===== src/rtl/mem_access_unit.sv =====
// Data-memory access sequencer: runs one load/store on a req/ack bus, aligns loads for the MDR.
// Optional bus timeout enabled by defining MEM_TIMEOUT_EN (adds the TIMEOUT_CYCLES parameter).
module mem_access_unit #(
    parameter int BUS_WIDTH = 32
`ifdef MEM_TIMEOUT_EN
    , parameter int TIMEOUT_CYCLES = 255
`endif
) (
    input  logic                   clk,
    input  logic                   rst,
    input  logic                   start,
    input  logic                   mem_write,
    input  logic [2:0]             funct3,
    input  logic [BUS_WIDTH-1:0]   addr,
    input  logic [BUS_WIDTH-1:0]   store_data,
    output logic                   busy,
    output logic                   done,
    output logic                   error,
    output logic [BUS_WIDTH-1:0]   load_data,
    output logic                   load_mdr,
    output logic                   bus_req,
    output logic                   bus_we,
    output logic [BUS_WIDTH-1:0]   bus_addr,
    output logic [BUS_WIDTH/8-1:0] bus_be,
    output logic [BUS_WIDTH-1:0]   bus_wdata,
    input  logic [BUS_WIDTH-1:0]   bus_rdata,
    input  logic                   bus_ack
);

    typedef enum logic [1:0] {S_IDLE, S_ACCESS, S_DONE} state_e;

    state_e                 state_q, state_d;
    logic                   we_q, we_d;
    logic                   err_q, err_d;
    logic [2:0]             f3_q, f3_d;
    logic [BUS_WIDTH-1:0]   addr_q, addr_d;
    logic [BUS_WIDTH-1:0]   wdata_q, wdata_d;
    logic [BUS_WIDTH/8-1:0] be_q, be_d;
    logic [BUS_WIDTH-1:0]   load_data_q, load_data_d;

`ifdef MEM_TIMEOUT_EN
    localparam int CNT_W = ($clog2(TIMEOUT_CYCLES + 1) > 8) ? $clog2(TIMEOUT_CYCLES + 1) : 8;
    localparam logic [CNT_W-1:0] CNT_LAST = CNT_W'(TIMEOUT_CYCLES - 1);
    logic [CNT_W-1:0] cnt_q, cnt_d;
`endif

    logic                   legal;
    logic [BUS_WIDTH/8-1:0] be_start;
    logic [BUS_WIDTH-1:0]   wdata_start;
    logic [7:0]             rd_byte;
    logic [15:0]            rd_half;
    logic [BUS_WIDTH-1:0]   rd_ext;

    // Decode of the incoming request, plus extraction of the returned word.
    always_comb begin
        legal = 1'b0;
        case (funct3)
            3'b000:  legal = 1'b1;
            3'b001:  legal = ~addr[0];
            3'b010:  legal = (addr[1:0] == 2'b00);
            3'b100:  legal = ~mem_write;
            3'b101:  legal = ~mem_write & ~addr[0];
            default: legal = 1'b0;
        endcase

        case (funct3[1:0])
            2'b00: begin
                be_start    = 4'b0001 << addr[1:0];
                wdata_start = {4{store_data[7:0]}};
            end
            2'b01: begin
                be_start    = addr[1] ? 4'b1100 : 4'b0011;
                wdata_start = {2{store_data[15:0]}};
            end
            default: begin
                be_start    = 4'b1111;
                wdata_start = store_data;
            end
        endcase

        rd_byte = bus_rdata[{addr_q[1:0], 3'b000} +: 8];
        rd_half = bus_rdata[{addr_q[1], 4'b0000} +: 16];
        case (f3_q)
            3'b000:  rd_ext = {{24{rd_byte[7]}}, rd_byte};
            3'b001:  rd_ext = {{16{rd_half[15]}}, rd_half};
            3'b100:  rd_ext = {24'h000000, rd_byte};
            3'b101:  rd_ext = {16'h0000, rd_half};
            default: rd_ext = bus_rdata;
        endcase
    end

    always_comb begin
        state_d     = state_q;
        we_d        = we_q;
        err_d       = err_q;
        f3_d        = f3_q;
        addr_d      = addr_q;
        wdata_d     = wdata_q;
        be_d        = be_q;
        load_data_d = load_data_q;
`ifdef MEM_TIMEOUT_EN
        cnt_d       = cnt_q;
`endif
        case (state_q)
            S_IDLE: begin
                if (start) begin
                    we_d    = mem_write;
                    f3_d    = funct3;
                    addr_d  = addr;
                    wdata_d = wdata_start;
                    be_d    = be_start;
                    err_d   = ~legal;
                    state_d = legal ? S_ACCESS : S_DONE;
`ifdef MEM_TIMEOUT_EN
                    cnt_d   = '0;
`endif
                end
            end
            S_ACCESS: begin
                // Ack is checked first so an ack in the last allowed cycle beats the timeout.
                if (bus_ack) begin
                    state_d = S_DONE;
                    err_d   = 1'b0;
                    if (!we_q) load_data_d = rd_ext;
                end
`ifdef MEM_TIMEOUT_EN
                else if (cnt_q == CNT_LAST) begin
                    state_d = S_DONE;
                    err_d   = 1'b1;
                end else begin
                    cnt_d = cnt_q + 1'b1;
                end
`endif
            end
            S_DONE:  state_d = S_IDLE;
            default: state_d = S_IDLE;
        endcase
    end

    always_ff @(posedge clk or negedge rst) begin
        if (!rst) begin
            state_q     <= S_IDLE;
            we_q        <= 1'b0;
            err_q       <= 1'b0;
            f3_q        <= '0;
            addr_q      <= '0;
            wdata_q     <= '0;
            be_q        <= '0;
            load_data_q <= '0;
`ifdef MEM_TIMEOUT_EN
            cnt_q       <= '0;
`endif
        end else begin
            state_q     <= state_d;
            we_q        <= we_d;
            err_q       <= err_d;
            f3_q        <= f3_d;
            addr_q      <= addr_d;
            wdata_q     <= wdata_d;
            be_q        <= be_d;
            load_data_q <= load_data_d;
`ifdef MEM_TIMEOUT_EN
            cnt_q       <= cnt_d;
`endif
        end
    end

    // Bus fields are presented only while the request is up.
    assign busy      = (state_q != S_IDLE);
    assign done      = (state_q == S_DONE);
    assign error     = done & err_q;
    assign load_mdr  = done & ~we_q & ~err_q;
    assign load_data = load_data_q;
    assign bus_req   = (state_q == S_ACCESS);
    assign bus_we    = bus_req & we_q;
    assign bus_addr  = bus_req ? {addr_q[BUS_WIDTH-1:2], 2'b00} : '0;
    assign bus_be    = bus_req ? be_q : '0;
    assign bus_wdata = bus_req ? wdata_q : '0;

endmodule


===== config.mk =====
export PLATFORM = ihp-sg13g2
export DESIGN_NAME = mem_access_unit
export DESIGN_NICKNAME = d
export VERILOG_FILES = /design/src/rtl/mem_access_unit.sv
export SDC_FILE = /design/constraint.sdc
export NUM_CORES = 1
export LEC_CHECK = 0
export ABC_AREA = 1
export BUFFER_PORTS_ARGS = -buffer_cell sg13g2_buf_4
export CAP_MARGIN = 20
export CORE_AREA = 18 18 177 180
export CTS_CLUSTER_DIAMETER = 60
export CTS_CLUSTER_SIZE = 7
export DETAILED_ROUTE_END_ITERATION = 10
export DIE_AREA = 0 0 195 198
export PLACE_DENSITY_LB_ADDON = 0.08
export RECOVER_POWER = 50
export SYNTH_ARGS = -nofsm -noshare
export SYNTH_HDL_FRONTEND = slang
export SYNTH_SLANG_ARGS = --single-unit

===== constraint.sdc =====
create_clock -name clk -period 0.9 [get_ports clk]
set_input_delay 0.18 -clock clk [delete_from_list [all_inputs] [get_ports clk]]
set_output_delay 0.18 -clock clk [all_outputs]
set_load 0.005 [all_outputs]

==> flow_summary.ini <==
[synth]
post_synthesis_share_of_cell_area_spent_on_and_or_nand_and_nor_gates = 0.183
ys_types = 24
synth-seq-area-share = 0.541
synth_top_cell_area_share = 0.541
synth.avg_cell_area_um2 = 15.9
post_synth_inst_count = 608
synth.top_cells.by_area = sg13g2_dfrbpq_1, sg13g2_nor2_1, sg13g2_mux2_1
synth_compound_area_frac = 0.141
post_synthesis_xor_xnor_area_fraction = 0
synth_comb_area_leader = simple AND/OR/NAND/NOR gates
synth.cell_area_mm2 = 0.00968
synth_top_flop_cell = sg13g2_dfrbpq_1
synth_mux_area_frac = 0.0562
synth.yosys.warnings = 1
post-synth-top-count-cell = sg13g2_dfrbpq_1
ys_seq_elements = 107
synth_area_leader_cell = sg13g2_dfrbpq_1
synth_commonest_cells = sg13g2_dfrbpq_1, sg13g2_nor2_1, sg13g2_inv_1

[global_route]
pin_count_of_the_biggest_net_entering_global_routing = 17
grt_antenna_before_repair = 0
grt_use_total = 0.0891
grt_pass1_wl_mm = 39.4
gr-total-overflow = 0
grt_pass1_vias = 5730

[sta]
timing.hold.ws_ns = 0.0568
post-route-worst-setup-slack_ns = -0.367
worst-slew-pin-transition_ns = 0.236
worst_slew_margin_rel = 0.906
finalHoldViolCount = 0
final_number_of_max_transition_violations = 0
min_period_ns = 1.27
fin_skew_ns = 0.00503
fanout_violations = 1
setup_viol_count_final = 179
final_worst_path_cycle_share = 1.41
achievable-frequency_ghz = 0.789
setup_total_negative_slack_ns = -43.59
rsz_0062_raised_after_global_routing = true

[drt]
first_pass_iters = 4
ant_nets = 0
route.final.wire_length_mm = 26.2
wl_per_cell_um = 27.4
drt_iter0_markers = 235
num_vias = 5187
drc = 0
drt-vias-per-instance = 5.42

[clocking]
max-clock-path-buffers = 2
tritoncts.num_buffers = 17
cts.root.buffer_cell = sg13g2_buf_8
cts.sinks = 107
clock_tree.htree_level_count = 4
cts_hold_buffers = 0
cts_tree = built
worstSkewPairLatency_ns = 0.30
clk_transition_reported_paths_ns = 0.03

[setup_path]
crit_type = flip-flop to primary output
cp_data_required_time_ns = 0.72
cp-end-kind = primary output
cp_data_arrival_time_ns = 1.09
critical_path_launch_point_type = flip-flop
timing.critical_path.fanout_max = 8

[cells_and_area]
layout.nets = 1048
filler_cell_count = 1276
area_growth_from_synthesis_to_final_layout_pct = 64.0
fin_cells = 957
final_core_occ = 0.631
diodes = 0
share_of_cells_above_drive_strength_1 = 0.466

[outcome]
status = complete, but fails checks
violations = max-fanout violations, negative setup slack

[floorplan]
die_span_y_um = 198
die_width_um = 195
floorplan.rows = 42
num_io_pins = 210
fp.coreArea_mm2 = 0.0251
tap_cells = 0
die_area_mm2 = 0.0386
initial_core_util = 0.385

[hold_path]
hold_class = input pin to flip-flop

[job]
drv_cap = 0

[placed_design]
gp_congestion = 0.594
numPortBuffers = 207
place.detailed.instances = 908
dp_hpwl_mm = 21.1

[power]
power.leakage_uw = 0.738
ir_worst_vdd_v = 0.00948
total_power_uw = 18300
pwr_density_cell_mw_per_mm2 = 1150
-- kinds of logic (layout without fill, tap and decap cells) --
family / after synthesis / count (layout)
AO/OA/AOI/OAI: 139 / 139
buffers and inverters: 110 / 458
flip-flops: 107 / 107
multiplexers: 30 / 30
other: 1 / 2
AND/OR/NAND/NOR: 221 / 221
-- registers in the layout, summed over array words and instances (netlist names) --
| signal | count |
|---|---|
| addr_q | 32 |
| be_q | 4 |
| state_q | 2 |
| we_q | 1 |
| load_data | 32 |
| wdata_q | 32 |
| f3_q | 3 |
| err_q | 1 |
-- placed cells by master, fill, tap and decap left out --
master / n
sg13g2_nand2_1: 67
sg13g2_nor2_1: 23
sg13g2_nand3_1: 5
sg13g2_nor2b_1: 18
sg13g2_a21oi_1: 23
sg13g2_dfrbpq_1: 106
sg13g2_nor3_2: 7
sg13g2_and2_1: 2
sg13g2_dfrbpq_2: 1
sg13g2_buf_1: 82
sg13g2_nor4_2: 1
sg13g2_a22oi_1: 30
sg13g2_nor2b_2: 30
sg13g2_buf_16: 28
sg13g2_tielo: 2
sg13g2_inv_2: 3
sg13g2_buf_2: 29
sg13g2_nor3_1: 4
sg13g2_and3_1: 1
sg13g2_nor2_2: 55
sg13g2_nand2_2: 7
sg13g2_buf_4: 205
sg13g2_and2_2: 1
sg13g2_o21ai_1: 44
sg13g2_inv_4: 1
sg13g2_inv_16: 1
sg13g2_a21oi_2: 42
sg13g2_mux2_1: 30
sg13g2_inv_1: 74
sg13g2_buf_8: 35
-- repair_timing --
item / 4_1_cts / 5_1_grt
gates resized for setup: 105 / 88
pin swaps: 12 / 27
setup buffers: 15 / 7
gates cloned: 0 / 0
setup endpoints to repair: 175 / 179
-- report_power, final --
| part | internal (uW) | switching, uW |
|---|---|---|
| clock network | 2800 | 1430 |
| registers | 8510 | 600 |
| logic | 2960 | 2030 |
| total | 14300 | 4060 |
-- critical path: stages, from the launching register on --
cell and delay, ns:
sg13g2_dfrbpq_2 0.20, sg13g2_inv_4 0.03, sg13g2_nor2_2 0.08, sg13g2_inv_2 0.07
sg13g2_buf_16 0.09, sg13g2_buf_8 0.09, sg13g2_buf_2 0.09, sg13g2_nor2_2 0.05
sg13g2_buf_4 0.09
-- final cells by class --
cell class / instances / area [um^2] / area share
sequential: 107 / 5240 / 0.330
timing repair buffer: 352 / 5110 / 0.322
multi-input combinational: 390 / 4220 / 0.266
clock buffer: 27 / 822 / 0.0518
inverter: 74 / 443 / 0.0279
clock inverter: 5 / 27.2 / 0.00171
tie: 2 / 14.5 / 0.000914
-- layer usage --
layer / up-vias / GRT usage / routed length, um
Metal1: 2753 / - / -
Metal3: 72 / 0.145 / 11800
Metal5: - / 0 / 0
Metal2: 2362 / 0.220 / 14100
Metal4: 0 / 0 / 301
-- per-stage QoR --
stage	setup WS, ns	instance area (um^2)
finish	-0.367	15900
global route	-0.463	15900
CTS	-0.345	15300
detailed placement	-0.177	13700
global placement	-0.160	13700
floorplan	-0.0612	9860
-- path summary, 6_finish.rpt --
| kind | startpoint | end | slack [ns] | cells after the start |
|---|---|---|---|---|
| min in group asynchronous | rst | load_data[8] | 0.23 | 1 |
| setup reg to reg | state_q[0] | wdata_q[20] | -0.25 | 9 |
| hold / removal | bus_rdata[5] | load_data[5] | 0.06 | 3 |
| hold reg to reg | wdata_q[6] | wdata_q[6] | 0.29 | 2 |
| setup / recovery | state_q[0] | bus_wdata[30] | -0.37 | 8 |
| max in group asynchronous | rst | wdata_q[29] | 0.15 | 3 |
Power figures use the tool's default switching activity.
